==> config.mk <==
export PLATFORM = asap7
export DESIGN_NAME = fifo_ctrl_circ
export DESIGN_NICKNAME = d
export VERILOG_FILES = /design/src/rtl/fifo_ctrl_circ.sv
export SDC_FILE = /design/constraint.sdc
export NUM_CORES = 1
export LEC_CHECK = 0
export BUFFER_PORTS_ARGS = -buffer_cell BUFx4_ASAP7_75t_R
export CORE_MARGIN = 1
export CORE_UTILIZATION = 45
export CORNER = BC
export DETAILED_ROUTE_END_ITERATION = 10
export SLEW_MARGIN = 20
export SYNTH_ARGS = -nofsm -noshare
export SYNTH_HDL_FRONTEND = slang
export SYNTH_SLANG_ARGS = --single-unit
==> constraint.sdc <==
# times in ps, capacitances in fF
create_clock -name clk_i -period 450 [get_ports clk_i]
set_clock_uncertainty 10 [all_clocks]
set_input_delay 45 -clock clk_i [delete_from_list [all_inputs] [get_ports clk_i]]
set_output_delay 45 -clock clk_i [all_outputs]
set_load 2 [all_outputs]
==> src/rtl/fifo_ctrl_circ.sv <==
// ---------------------------------------------------------------------------
// fifo_ctrl_circ
//
// Circular-buffer FIFO with its own storage, read/write pointers, a separate
// occupancy counter, programmable almost-full / almost-empty thresholds, a
// registered read port with a one-cycle valid strobe, and sticky
// overflow / underflow error flags.
//
// Parameters
//   WIDTH     data word width in bits
//   DEPTH     number of entries (power of two, >= 2)
//   AFULL_TH  afull_o when count_o >= AFULL_TH   (1..DEPTH)
//   AEMPTY_TH aempty_o when count_o <= AEMPTY_TH (0..DEPTH-1)
//
// Ports
//   clk_i      clock, rising edge
//   rst_i      asynchronous active-high reset
//   push_i     write request, data_i sampled on the same edge
//   pop_i      read request
//   data_i     write data
//   clr_err_i  synchronous clear of ovf_o / udf_o (a same-edge set wins)
//   data_o     registered read data, holds when no pop is accepted
//   valid_o    data_o carries a freshly popped word this cycle
//   count_o    occupancy, 0..DEPTH
//   full_o     count_o == DEPTH
//   empty_o    count_o == 0
//   pnding_o   at least one word is stored
//   afull_o    almost-full
//   aempty_o   almost-empty
//   ovf_o      sticky: a push was rejected
//   udf_o      sticky: a pop was rejected
// ---------------------------------------------------------------------------
module fifo_ctrl_circ #(
  parameter int WIDTH     = 32,
  parameter int DEPTH     = 16,
  parameter int AFULL_TH  = DEPTH - 2,
  parameter int AEMPTY_TH = 2
) (
  input  logic                     clk_i,
  input  logic                     rst_i,
  input  logic                     push_i,
  input  logic                     pop_i,
  input  logic [WIDTH-1:0]         data_i,
  input  logic                     clr_err_i,
  output logic [WIDTH-1:0]         data_o,
  output logic                     valid_o,
  output logic [$clog2(DEPTH):0]   count_o,
  output logic                     full_o,
  output logic                     empty_o,
  output logic                     pnding_o,
  output logic                     afull_o,
  output logic                     aempty_o,
  output logic                     ovf_o,
  output logic                     udf_o
);

  localparam int AW = $clog2(DEPTH);
  localparam int CW = AW + 1;

  localparam logic [CW-1:0] DEPTH_C  = CW'(DEPTH);
  localparam logic [CW-1:0] AFULL_C  = CW'(AFULL_TH);
  localparam logic [CW-1:0] AEMPTY_C = CW'(AEMPTY_TH);

  logic [WIDTH-1:0] r_mem [DEPTH];
  logic [AW-1:0]    r_wr_ptr;
  logic [AW-1:0]    r_rd_ptr;
  logic [CW-1:0]    r_count;
  logic [WIDTH-1:0] r_data;
  logic             r_valid;
  logic             r_ovf;
  logic             r_udf;

  logic             w_pop_acc;
  logic             w_push_acc;
  logic [CW-1:0]    w_count_nxt;

  // Acceptance: a pop frees a slot in the same cycle, so a full FIFO still
  // accepts a push when a pop is accepted alongside it.
  always_comb begin
    w_pop_acc  = pop_i && (r_count != {CW{1'b0}});
    w_push_acc = push_i && ((r_count != DEPTH_C) || w_pop_acc);
  end

  // Next occupancy from the accepted push/pop combination.
  always_comb begin
    w_count_nxt = r_count;
    case ({w_push_acc, w_pop_acc})
      2'b10:   w_count_nxt = r_count + CW'(1);
      2'b01:   w_count_nxt = r_count - CW'(1);
      default: w_count_nxt = r_count;
    endcase
  end

  // Storage array write; the array is intentionally not reset.
  always_ff @(posedge clk_i) begin
    if (w_push_acc) begin
      r_mem[r_wr_ptr] <= data_i;
    end
  end

  // Pointers and occupancy; pointers wrap by natural overflow.
  always_ff @(posedge clk_i or posedge rst_i) begin
    if (rst_i) begin
      r_wr_ptr <= {AW{1'b0}};
      r_rd_ptr <= {AW{1'b0}};
      r_count  <= {CW{1'b0}};
    end else begin
      if (w_push_acc) begin
        r_wr_ptr <= r_wr_ptr + AW'(1);
      end
      if (w_pop_acc) begin
        r_rd_ptr <= r_rd_ptr + AW'(1);
      end
      r_count <= w_count_nxt;
    end
  end

  // Registered read port: data holds between pops, valid is a single-cycle strobe.
  always_ff @(posedge clk_i or posedge rst_i) begin
    if (rst_i) begin
      r_data  <= {WIDTH{1'b0}};
      r_valid <= 1'b0;
    end else begin
      if (w_pop_acc) begin
        r_data <= r_mem[r_rd_ptr];
      end
      r_valid <= w_pop_acc;
    end
  end

  // Sticky error flags; a rejection on the same edge as a clear keeps the flag set.
  always_ff @(posedge clk_i or posedge rst_i) begin
    if (rst_i) begin
      r_ovf <= 1'b0;
      r_udf <= 1'b0;
    end else begin
      if (push_i && !w_push_acc) begin
        r_ovf <= 1'b1;
      end else if (clr_err_i) begin
        r_ovf <= 1'b0;
      end
      if (pop_i && !w_pop_acc) begin
        r_udf <= 1'b1;
      end else if (clr_err_i) begin
        r_udf <= 1'b0;
      end
    end
  end

  // Status decode straight from the count register, so flags never glitch.
  always_comb begin
    count_o  = r_count;
    full_o   = (r_count == DEPTH_C);
    empty_o  = (r_count == {CW{1'b0}});
    pnding_o = (r_count != {CW{1'b0}});
    afull_o  = (r_count >= AFULL_C);
    aempty_o = (r_count <= AEMPTY_C);
    data_o   = r_data;
    valid_o  = r_valid;
    ovf_o    = r_ovf;
    udf_o    = r_udf;
  end

endmodule

==> results, run 1 <==
- The run finished with clean final reports.
- In this run the count of I/O pins placed on the die edge is 82.
- Static timing analysis puts the maximum clock frequency at 2848 MHz.
- After synthesis the netlist holds a flip-flop and latch count of 560.
- The die width is 31.19 microns.
- The y dimension of the die is 31.19 microns.
- The analysis attributes to cell leakage a power of 0.2181 uW.
- The number of gates resized after cts is 0.
- The number of antenna repair diodes is 0.
- The signed area change from the synthesized netlist to the final layout is 6.038%.
- Dividing the final minimum period by the clock period gives 78.03%.
- The clock-pin slew of the registers on the worst-case setup and hold paths is 18 ps.
- The critical path buffer and inverter count is 0.
- Port buffering added 81 buffers.
- The overall die area is 972.8 sq um.
- The post-CTS setup buffer count is 0.
- The maximum vdd drop is 7.938 mV.
- The routed wire length per instance is 3.098 microns.
- Data on the critical path is required at its endpoint by 510 ps.
- The cell area after layout is 406.6 sq um.
- TritonCTS built the clock tree.
- No sink is reached through more buffers than the 3 on the longest clock path.
- Per report_power, the combinational group accounts for 46.8% of the total.
- In the routed design, unresolved DRC markers number 0.
- The number of nets in the final layout is 2901.
- The worst setup path is launched from a flop.
- The total clock buffers created by CTS is 31.
- Timing analysis after detailed placement gives a worst setup slack of 108.4 ps.
- The arrival time of data at the critical path endpoint is 412 ps.
- The tool flagged a number of max-cap violations equal to 0.
- In this run the most critical hold path is launched from data_i[6].
- The capturing element type of the critical path is a flop.
- In this design, the largest share of critical-path delay is due to simple AND/OR/NAND/NOR gates.
- The number of DRC violations after detailed-routing iteration 0 is 518.
- The routability congestion estimate from global placement is 0.5448.
- The final count of pins violating max slew is 0.
- The signal on the critical path passes through AND4x1 -> AOI211x1 -> AND2x2 -> AO21x1.
- The final count of hold timing violations was 0.
- For this block, the routed nets add up to 9777 microns of wire.
- Setup repair after global routing left no endpoint under its margin.
- The vias per cell is 8.567.
- At the later pin of the worst-skew pair, clock insertion delay measures 81 ps.
- In the synthesized netlist, the number of instances is 2843.
- The clock network is responsible for 13.6% of the overall power.
- The max-slew headroom at the worst pin is 17.95%.
- The effective utilization at floorplan is 45.52%.
- The placed instance area is 385.7 sq um.
- The routed layout has 27040 vias.
- The global routing usage summed across all routing layers is 11.79%.
- Counting every sink on the clock net gives 560.
- Along the worst path, the maximum fanout reaches 32.
- The power share of the sequential group is 39.6%.
- The sequential-to-total area share from yosys stat is 43.68%.
- The utilization after layout is 48.26%.
- Dividing the synthesized area by the synthesized cell count gives 0.1349 sq um.
- The number of distinct standard cells referenced by the synthesized netlist is 31.
- The sum of internal, switching and leakage power is 10920 uW.
- The first global-routing pass estimated 14320 microns of wire.
- The internal power of the cells is 6934 uW.
- The detailed placer's ending HPWL is 5191 microns.
- The final global-route overflow total is 0.
- The pre-antenna-repair detailed-routing pass consisted of 4 iterations.
- The worst min-delay path category is in2reg.
- The number of fill cells is 4053.
- The post-route netlist has 25.24% of its cells at a drive strength greater than 1.
- The critical path in this run is classified as reg2reg.
- In this run the critical register-to-register path is launched from count_o[0].
- The core area is 842.4 sq um.
- The measured slew at the worst slew-check pin is 262.6 ps.
- The switching portion of total power is 36.48%.
- The final setup violation count is 0.
- The number of global-route vias before repair came to 23820.
- Summing every instance area after synthesis gives 383.4 sq um.
- In this run the register-to-register setup slack is 99 ps.
- Clock tree synthesis selected as its root buffer the cell BUFx8_ASAP7_75t_R.
- The worst setup margin is 98.87 ps.
- The number of warnings issued by yosys is 1.
- The critical-path cell with the highest stage delay is AND2x2_ASAP7_75t_R.
- For this design the total switching power over the nets is 3982 uW.
- The post-layout minimum cycle time is 351.1 ps.
- The maximum number of pins on one net before global-route repair is 137.
- In this run the core area contains 107 standard-cell rows.
- The startpoint of the worst setup timing path is count_o[0].
- In this run the number of H-tree levels came out at 1.
- The largest single stage delay on the critical path is 82 ps.
- For the final routed database, the setup TNS stands at 0 ps.
- The count of nets left with antenna violations once routing finished came out at 0.
- The power per cell area is 26850 nW/um^2.
-- timing repair --
action / 4_1_cts / 5_1_grt
setup endpoints to repair: 0 / 0
hold buffers: 105 / 0
endpoints found under the hold margin: 522 / 0
-- path summary, 6_finish.rpt --
| kind | to | depth (start not counted) |
|---|---|---|
| hold / removal | r_mem[9][6] | 4 |
| setup reg to reg | r_mem[10][16] | 4 |
| min in group asynchronous | valid_o | 3 |
| max in group asynchronous | data_o[11] | 3 |
| hold reg to reg | r_mem[6][14] | 2 |
| setup / recovery | r_mem[10][16] | 4 |
-- metal layers --
metal / wire length, microns / track usage, %
M2: 3899 / 29.15
M3: 4883 / 25.00
M7: 0 / 0
M4: 863 / 1.747
M6: 0 / 0
M5: 131 / 1.092
-- power by group through the flow --
| stage | registers [uW] | clock network [uW] | logic, uW |
|---|---|---|---|
| floorplan | 4310 | 0 | 4470 |
| global placement | 4380 | 0 | 5010 |
| detailed placement | 4390 | 0 | 5050 |
| CTS | 4330 | 1490 | 5090 |
| global route | 4380 | 1540 | 5330 |
| finish | 4320 | 1480 | 5110 |
-- kinds of logic after synthesis --
logic type	after synthesis	share of synthesized area, %
AOI/OAI and AO/OA	1233	35.45
xor gates and xnor gates	9	0.3764
buffers and inverters	509	8.270
DFF	560	43.68
other	1	0.01141
and+or+nand+nor	531	12.21
-- worst min-delay path: cells and delay by family --
kind                   cells  cell delay, ps
buffers and inverters      3              42
AOI/OAI and AO/OA          1              19
-- layout make-up --
type / count / area [sq um] / share of cell area (%)
clock buffer: 40 / 11.74 / 2.887
clock inverter: 17 / 1.487 / 0.3658
inverter: 215 / 9.448 / 2.324
multi-input combinational: 1773 / 184.6 / 45.40
sequential: 560 / 167.5 / 41.19
tap: 268 / 7.815 / 1.922
tie: 48 / 2.100 / 0.5164
timing repair buffer: 235 / 21.90 / 5.386
-- cells in the final DEF (no fill, tap or decap), types with 2 or more instances in the layout --
cell,synthesis,layout
AO21x1_ASAP7_75t_R,662,662
DFFHQNx1_ASAP7_75t_R,512,512
AOI21x1_ASAP7_75t_R,291,291
AND2x2_ASAP7_75t_R,244,244
INVx1_ASAP7_75t_R,215,213
AND3x1_ASAP7_75t_R,168,164
BUFx2_ASAP7_75t_R,266,106
AOI221x1_ASAP7_75t_R,101,101
AO21x2_ASAP7_75t_R,82,82
BUFx4_ASAP7_75t_R,0,81
NOR2x1_ASAP7_75t_R,68,67
DFFASRHQNx1_ASAP7_75t_R,48,48
TIEHIx1_ASAP7_75t_R,1,48
AO222x2_ASAP7_75t_R,32,32
AOI211x1_ASAP7_75t_R,31,31
OR2x2_ASAP7_75t_R,30,30
BUFx3_ASAP7_75t_R,16,30
BUFx16f_ASAP7_75t_R,0,28
OA211x2_ASAP7_75t_R,27,27
BUFx6f_ASAP7_75t_R,4,17
XNOR2x2_ASAP7_75t_R,9,9
NAND2x1_ASAP7_75t_R,9,9
INVx4_ASAP7_75t_R,0,7
INVx3_ASAP7_75t_R,0,6
OR3x1_ASAP7_75t_R,5,5
BUFx8_ASAP7_75t_R,0,5
INVx5_ASAP7_75t_R,0,5
BUFx12_ASAP7_75t_R,0,4
BUFx24_ASAP7_75t_R,0,4
OA21x2_ASAP7_75t_R,3,3
AND3x4_ASAP7_75t_R,0,3
OR4x1_ASAP7_75t_R,2,2
AND4x1_ASAP7_75t_R,2,2
AO32x1_ASAP7_75t_R,2,2
-- flip-flops by register name (all words and copies together), names as in the netlist --
| register | flops |
|---|---|
| r_mem | 512 |
| data_o | 32 |
| count_o | 5 |
| r_rd_ptr | 4 |
| r_wr_ptr | 4 |
| ovf_o | 1 |
| udf_o | 1 |
| valid_o | 1 |
-- Yosys cell counts --
cell type,count,area (sq um)
AOI211x1_ASAP7_75t_R,31,5.424
AO32x1_ASAP7_75t_R,2,0.2333
AO222x2_ASAP7_75t_R,32,5.599
XNOR2x2_ASAP7_75t_R,9,1.443
AO21x2_ASAP7_75t_R,82,8.369
AO31x2_ASAP7_75t_R,1,0.2333
OR5x1_ASAP7_75t_R,1,0.1166
INVx1_ASAP7_75t_R,215,9.404
AND4x1_ASAP7_75t_R,2,0.2041
AO21x1_ASAP7_75t_R,662,57.91
OA21x2_ASAP7_75t_R,3,0.3062
OA211x2_ASAP7_75t_R,27,3.149
AOI21x1_ASAP7_75t_R,291,33.94
NAND2x1_ASAP7_75t_R,9,0.7873
BUFx2_ASAP7_75t_R,266,19.39
AND3x1_ASAP7_75t_R,168,14.70
AND2x2_ASAP7_75t_R,244,21.35
DFFHQNx1_ASAP7_75t_R,512,149.3
OA22x2_ASAP7_75t_R,1,0.1458
NOR2x1_ASAP7_75t_R,68,5.949
AND5x2_ASAP7_75t_R,1,0.2916
DFFASRHQNx1_ASAP7_75t_R,48,18.20
OR4x1_ASAP7_75t_R,2,0.2041
OR3x1_ASAP7_75t_R,5,0.4374
BUFx4f_ASAP7_75t_R,8,0.9331
NAND3x1_ASAP7_75t_R,1,0.1604
OR2x2_ASAP7_75t_R,30,2.624
BUFx3_ASAP7_75t_R,16,1.400
TIEHIx1_ASAP7_75t_R,1,0.04374
AOI221x1_ASAP7_75t_R,101,20.62
BUFx6f_ASAP7_75t_R,4,0.5832
-- through the flow --
stage          instances  hold slack, ps
3_3_place_gp        2994           34.57
6_report            3156           6.545
4_1_cts             3156           2.672
5_1_grt             3156           3.291
2_1_floorplan       2890           33.74
3_5_place_dp        2994           34.49
Power figures use the tool's default switching activity.
==> run 2: changes to the inputs <==
--- a/config.mk
+++ b/config.mk
@@ -10,6 +10,7 @@
 export CORE_UTILIZATION = 45
 export CORNER = BC
 export DETAILED_ROUTE_END_ITERATION = 10
+export PLACE_DENSITY = 0.65
 export SLEW_MARGIN = 20
 export SYNTH_ARGS = -nofsm -noshare
 export SYNTH_HDL_FRONTEND = slang
==> constraint.sdc (replaced) <==
# times in ps, capacitances in fF
create_clock -name clk_i -period 310 [get_ports clk_i]
set_clock_uncertainty 10 [all_clocks]
set_input_delay 31 -clock clk_i [delete_from_list [all_inputs] [get_ports clk_i]]
set_output_delay 31 -clock clk_i [all_outputs]
set_load 2 [all_outputs]
==> results, run 2 (synthesized netlist as in run 1, its figures left out) <==
- The run finished with clean final reports.
- The routability congestion estimate from global placement was 0.5604 (+2.9%).
- TritonCTS built the clock tree.
- The internal power of the cells was 10130 uW (+46%).
- The y dimension of the die is 31.19 microns (unchanged).
- The core area is 842.4 sq um (unchanged).
- The total wirelength of the detailed-routed design is 9394 microns (-3.9%).
- The final non-filler cell total is 3211 (+1.7%).
- The final worst hold slack is 3.580 ps (-2.965 ps).
- The root buffer selected by CTS is BUFx8_ASAP7_75t_R.
- The maximum number of pins on one net before global-route repair came to 119 (-13%).
- The final count of pins violating max slew is 0 (unchanged).
- The number of gates resized after cts is 0 (unchanged).
- Setup repair after global routing left no endpoint under its margin.
- The power share of the combinational group is 47.3% (+0.5 points).
- The post-layout minimum cycle time is 292.3 ps (-58.82 ps).
- The sink of the worst hold path is r_mem[0][20].
- The maximum root-to-sink buffer count is 3 (unchanged).
- The total clock buffers created by CTS was 30 (-3.2%).
- The highest fanout seen on the critical path came to 26 (-19%).
- The quantity of hold-fixing buffers added after cts is 123 (+17%).
- The routed wire length per instance was 2.926 microns (-5.6%).
- The maximum vdd drop is 11.69 mV (+47%).
- The effective utilization at floorplan is 45.52% (unchanged).
- The worst min-delay path category is in2reg.
- The length in cells of the worst reg-to-reg path is 7 (+3).
- The arrival time of data at the critical path endpoint came to 349 ps (-62 ps).
- The post-CTS setup buffer count is 0 (unchanged).
- The final count of hold timing violations was 0 (unchanged).
- The number of instances in the placed design is 3032 (+1.3%).
- The achievable frequency is 3421 MHz (+20%).
- The power share of the sequential group is 39.6% (about the same).
- The startpoint identified for the worst register-to-register timing path is count_o[4].
- The leakage power is 0.2224 uW (+1.9%).
- The number of optimization iterations in the first detailed-route pass was 4 (unchanged).
- The capturing element type of the critical path is a flop.
- The area growth from synthesis to layout is 7.259%.
- The nature of the critical path startpoint is a flop.
- The die width is 31.19 microns (unchanged).
- The ratio of cells with drive above 1 in the final layout is 26.64% (+1.4 points).
- The number of DRC violations after detailed-routing iteration 0 was 541 (+4.4%).
- The critical register-to-register path endpoint is r_mem[2][11].
- The switching portion of total power came to 36.20% (-0.27 points).
- The startpoint of the worst hold path is data_i[20].
- The vias per cell was 8.457 (-1.3%).
- The net switching component of the power is 5749 uW (+44%).
- The library cell used most frequently in the layout, excluding fill and tap cells, is AO21x1_ASAP7_75t_R.
- The clock power share came to 13.1% (-0.5 points).
- The number of antenna repair diodes is 0 (unchanged).
- The clock-pin slew of the registers on the worst-case setup and hold paths was 14 ps (-3 ps).
- The slack of the worst reg-to-reg path is 18 ps (-81 ps).
- The cell depth of the worst hold path is 4 (unchanged).
- Leaving out fill and tap cells, the most frequent cells in the layout are AO21x1_ASAP7_75t_R, DFFHQNx1_ASAP7_75t_R, AOI21x1_ASAP7_75t_R.
- The number of nets in the final layout is 2956 (+1.9%).
- The detailed placer's ending HPWL came to 5481 microns (+5.6%).
- The flip-flop count of the largest register, all copies and words added is 512 (unchanged).
- The placed instance area is 389.6 sq um (+1.0%).
- The max-slew headroom at the worst pin was 40.76% (+23 points).
- The global routing usage summed across all routing layers was 11.36% (-0.43 points).
- The number of nets still failing antenna checks after routing is 0 (unchanged).
- The register with the most flip-flops in the final layout is r_mem.
- The cell area after layout is 411.3 sq um (+1.2%).
- The global-route wire length before repair is 14020 microns (-2.1%).
- The final setup violation count is 0 (unchanged).
- The final global-route overflow total is 0 (unchanged).
- The insertion delay of the later-clocked pin in the worst-skew pair is 81 ps (about the same).
- The vias after detailed routing is 27150 (+0.43%).
- The data required time at the worst endpoint is 367 ps (-143 ps).
- The count of unresolved DRC violations after routing is 0 (unchanged).
- The worst setup path is of the reg2reg kind.
- The H-tree depth came to 1 (unchanged).
- The number of standard-cell rows in the floorplan was 107 (unchanged).
- The max-cap check violation count is 0 (unchanged).
- The post-route fraction of the period consumed by the critical path came to 94.29% (+16 points).
- The power per cell area is 38610 nW/um^2 (+44%).
- The overall die area came to 972.8 sq um (unchanged).
- The number of global-route vias before repair is 24430 (+2.6%).
- The sum of internal, switching and leakage power is 15880 uW (+45%).
- The count of input and output buffers is 81 (unchanged).
- The measured slew at the worst slew-check pin came to 189.6 ps (-72.98 ps).
- The total clock sinks came to 560 (unchanged).
- The number of ports placed on the die boundary is 82 (unchanged).
- The setup TNS is 0 ps (unchanged).
[run 2: stage by stage]
| stage | worst slack (ps) | util [%] |
|---|---|---|
| 6_report | 17.70 | 48.82 |
| 5_1_grt | 11.55 | 48.82 |
| 4_1_cts | 19.10 | 48.82 |
| 3_5_place_dp | 33.50 | 46.25 |
| 3_3_place_gp | 38.44 | 46.25 |
| 2_1_floorplan | 69.64 | - |
[run 2: area by class of cell]
type                       instances  area (sq um)
fill                            4073         431.2
multi-input combinational       1773         184.6
sequential                       560         167.5
timing repair buffer             291         27.12
clock buffer                      50         12.19
tie                               48         2.100
tap                              268         7.815
clock inverter                     6        0.4957
inverter                         215         9.448
[run 2: power by group through the flow]
stage          clock network [uW]  logic, uW  registers [uW]
2_1_floorplan                   0       6490            6260
3_3_place_gp                    0       7290            6360
3_5_place_dp                    0       7350            6390
4_1_cts                      2090       7470            6290
5_1_grt                      2160       7800            6360
6_report                     2080       7510            6290
[run 2: worst max-delay path: stages, from the launching register on]
cell and delay [ps]:
DFFASRHQNx1_ASAP7_75t_R 63, NOR2x1_ASAP7_75t_R 39, AOI211x1_ASAP7_75t_R 37, BUFx6f_ASAP7_75t_R 26, BUFx3_ASAP7_75t_R 34, AOI21x1_ASAP7_75t_R 18
AO21x1_ASAP7_75t_R 14, BUFx2_ASAP7_75t_R 13
[run 2: how the worst max path moves through the flow]
| stage | from | depth (start not counted) | to |
|---|---|---|---|
| finish | count_o[4] | 7 | r_mem[2][11] |
| floorplan | count_o[0] | 7 | r_mem[1][16] |
| CTS | count_o[1] | 4 | full_o |
| global route | count_o[4] | 7 | r_mem[2][11] |
| global placement | count_o[4] | 5 | r_mem[10][21] |
| detailed placement | count_o[4] | 5 | r_mem[9][16] |
[run 2: routing by layer]
metal  vias to the layer above  GRT usage (%)  part of all wire, %  wire length [microns]
M6                           0              0                    0                      0
M2                       15320          27.66                   38                   3603
M5                           0          1.364                  1.6                    154
M1                        9928              -                    -                      -
M7                           -              0                    0                      0
M3                        1778          24.03                   50                   4657
M4                         128          1.937                   10                    978
==> run 3: changes to the inputs <==
--- a/config.mk
+++ b/config.mk
@@ -7,10 +7,11 @@
 export LEC_CHECK = 0
 export BUFFER_PORTS_ARGS = -buffer_cell BUFx4_ASAP7_75t_R
 export CORE_MARGIN = 1
-export CORE_UTILIZATION = 45
+export CORE_UTILIZATION = 56
 export CORNER = BC
+export CTS_CLUSTER_DIAMETER = 10
 export DETAILED_ROUTE_END_ITERATION = 10
-export PLACE_DENSITY = 0.65
+export PLACE_DENSITY = 0.88
 export SLEW_MARGIN = 20
 export SYNTH_ARGS = -nofsm -noshare
 export SYNTH_HDL_FRONTEND = slang
==> results, run 3 (synthesized netlist as in run 1, its figures left out) <==
- The flow ran to the end, but the final reports show violations.
- The checks that failed: negative setup slack.
- The maximum vdd drop came to 14.50 mV (+24%).
- The total wirelength of the detailed-routed design is 8827 microns (-6.0%).
- The cell area after layout is 411.9 sq um (+0.15%).
- The placement-stage worst setup slack is 39.80 ps (+6.300 ps).
- In the layout the commonest cells are AO21x1_ASAP7_75t_R, DFFHQNx1_ASAP7_75t_R, AOI21x1_ASAP7_75t_R.
- The data required time at the worst endpoint came to 359 ps (-9 ps).
- The clock-pin slew of the registers on the worst-case setup and hold paths was 16 ps (+2 ps).
- The worst setup margin is -16.55 ps (-34.25 ps).
- The number of nets in the final layout is 2934 (-0.74%).
- The post-layout minimum cycle time is 326.6 ps (+34.25 ps).
- The signed area change from the synthesized netlist to the final layout is 7.415%.
- The power per cell area is 38690 nW/um^2 (+0.19%).
- The number of global-route vias before repair is 25140 (+2.9%).
- The TritonCTS clock tree is built.
- The nature of the critical path startpoint is a flop.
- The area taken by multi-input logic gates is 184.6 sq um (unchanged).
- In this run the most critical hold path is launched from data_i[29].
- The maximum root-to-sink buffer count is 3 (unchanged).
- In this design, the largest share of critical-path delay is due to compound AO/OA/AOI/OAI gates.
- The total clock buffers created by CTS came to 28 (-6.7%).
- The quantity of hold-fixing buffers added after cts is 96 (-22%).
- The final global-route overflow total is 0 (unchanged).
- The post-CTS setup buffer count is 0 (unchanged).
- The number of nets still failing antenna checks after routing is 0 (unchanged).
- The routability congestion estimate from global placement is 0.5756 (+2.7%).
- The max-slew headroom at the worst pin was 13.95% (-27 points).
- The core area is 677.4 sq um (-20%).
- The number of ports placed on the die boundary came to 82 (unchanged).
- The number of gates resized after cts is 0 (unchanged).
- In this run the critical register-to-register path is captured at data_o[8].
- The number of standard-cell rows in the floorplan was 96 (-10%).
- The tree is rooted in a BUFx8_ASAP7_75t_R.
- The global routing usage summed across all routing layers was 13.08% (+1.7 points).
- The number of antenna repair diodes came to 0 (unchanged).
- The length in cells of the worst reg-to-reg path is 5 (-2).
- The placed instance area is 391.6 sq um (+0.52%).
- The number of optimization iterations in the first detailed-route pass is 4 (unchanged).
- The max-cap check violation count is 0 (unchanged).
- The total M4 wirelength after detailed routing is 1319 microns (+35%).
- The final count of pins violating max slew is 0 (unchanged).
- The global-route wire length before repair came to 13540 microns (-3.4%).
- The number of instances in the placed design is 3012 (-0.66%).
- The final setup violation count came to 7 (+7).
- The total clock sinks is 560 (unchanged).
- The number of fill cells is 2999 (-26%).
- The flip-flop count of the largest register, all copies and words added was 512 (unchanged).
- The detailed placer's ending HPWL is 5246 microns (-4.3%).
- The overall die area is 793.4 sq um (-18%).
- The worst setup path is captured at a flop.
- The critical-path cell with the highest stage delay is DFFASRHQNx1_ASAP7_75t_R.
- The count of unresolved DRC violations after routing is 0 (unchanged).
- The y dimension of the die is 28.17 microns (-9.7%).
- The routed wire length per instance is 2.794 microns (-4.5%).
- The maximum number of pins on one net before global-route repair is 108 (-9.2%).
- The highest fanout seen on the critical path was 107 (+310%).
- The H-tree depth is 1 (unchanged).
- The measured slew at the worst slew-check pin is 275.3 ps (+85.77 ps).
- The vias after detailed routing is 27210 (+0.20%).
- The final non-filler cell total is 3159 (-1.6%).
- The die width came to 28.17 microns (-9.7%).
- Setup repair after global routing left no endpoint under its margin.
- The achievable frequency came to 3062 MHz (-10%).
- The number of DRC violations after detailed-routing iteration 0 is 677 (+25%).
- The delay of the slowest critical-path stage came to 69 ps (+7 ps).
- The register with the most flip-flops is r_mem.
- The insertion delay of the later-clocked pin in the worst-skew pair is 79 ps (-2 ps).
- The critical path buffer and inverter count is 2 (-1).
- The worst setup path is of the reg2reg kind.
- The count of input and output buffers is 81 (unchanged).
- The slack of the worst reg-to-reg path is -17 ps (-34 ps).
- The utilization after layout is 60.80% (+12 points).
- The ratio of cells with drive above 1 in the final layout was 25.98% (-0.66 points).
- The register cell area after layout was 167.5 sq um (unchanged).
- The path with the worst hold slack has its endpoint at r_mem[14][29].
- The sum of M3 wire segment lengths after detailed routing was 4482 microns (-3.8%).
- The effective utilization at floorplan is 56.60% (+11 points).
- The routed length on M2 is 2826 microns (-22%).
- The leakage power was 0.2249 uW (+1.1%).
- The worst reg2reg path startpoint is r_rd_ptr[0].
- The vias per cell is 8.613 (+1.9%).
- Traced cell by cell, the critical path runs through INVx3 -> BUFx24 -> OA211x2 -> AOI211x1 -> AO222x2.
- The arrival time of data at the critical path endpoint is 375 ps (+26 ps).
- The final count of hold timing violations came to 0 (unchanged).
- The worst min-delay path category is in2reg.
- Leaving out fill and tap cells, the most frequent cell in the layout is AO21x1_ASAP7_75t_R.
- The cell depth of the worst hold path is 4 (unchanged).
- The post-route fraction of the period consumed by the critical path was 105.3% (+11 points).
==> run 3: how the worst max path moves through the flow <==
stage / startpoint / to / slack, ps / cells after the start
floorplan: count_o[0] / r_mem[1][16] / 70 / 7
global placement: count_o[3] / r_mem[2][6] / 44 / 6
detailed placement: count_o[3] / r_mem[2][9] / 40 / 6
CTS: count_o[3] / r_mem[2][26] / 36 / 7
global route: r_rd_ptr[0] / data_o[8] / 8 / 5
finish: r_rd_ptr[0] / data_o[8] / -17 / 5
==> run 3: where the power goes <==
| group | internal (uW) | switching (uW) |
|---|---|---|
| combinational | 3760 | 3810 |
| clock | 1080 | 1000 |
| sequential | 5310 | 972 |
| total | 10200 | 5780 |
==> run 3: cell type report <==
type	count	area share [%]
clock inverter	10	0.4177
inverter	215	2.290
timing repair buffer	271	6.793
tap	241	1.706
tie	48	0.5098
sequential	560	40.67
clock buffer	41	2.793
multi-input combinational	1773	44.82
==> run 3: stage by stage <==
step | setup TNS (ps) | total power (uW) | hold slack, ps
after floorplan | 0 | 12750 | 24.58
after global placement | 0 | 13610 | 34.52
after detailed placement | 0 | 13760 | 34.48
after CTS | 0 | 15820 | 0.01545
after global routing | 0 | 16310 | 0.3043
final | -44.88 | 15930 | 0.7617
==> run 3: worst min-delay path, cell delays in order <==
cell and delay (ps):
BUFx2_ASAP7_75t_R 10, BUFx4_ASAP7_75t_R 17, BUFx2_ASAP7_75t_R 23, AO21x1_ASAP7_75t_R 20
==> run 3: per-layer routing <==
| metal | vias to the layer above | track usage (%) |
|---|---|---|
| M4 | 180 | 2.595 |
| M6 | 2 | 0 |
| M3 | 2300 | 28.11 |
| M7 | - | 0 |
| M5 | 8 | 1.833 |
| M2 | 14840 | 30.85 |
| M1 | 9881 | - |
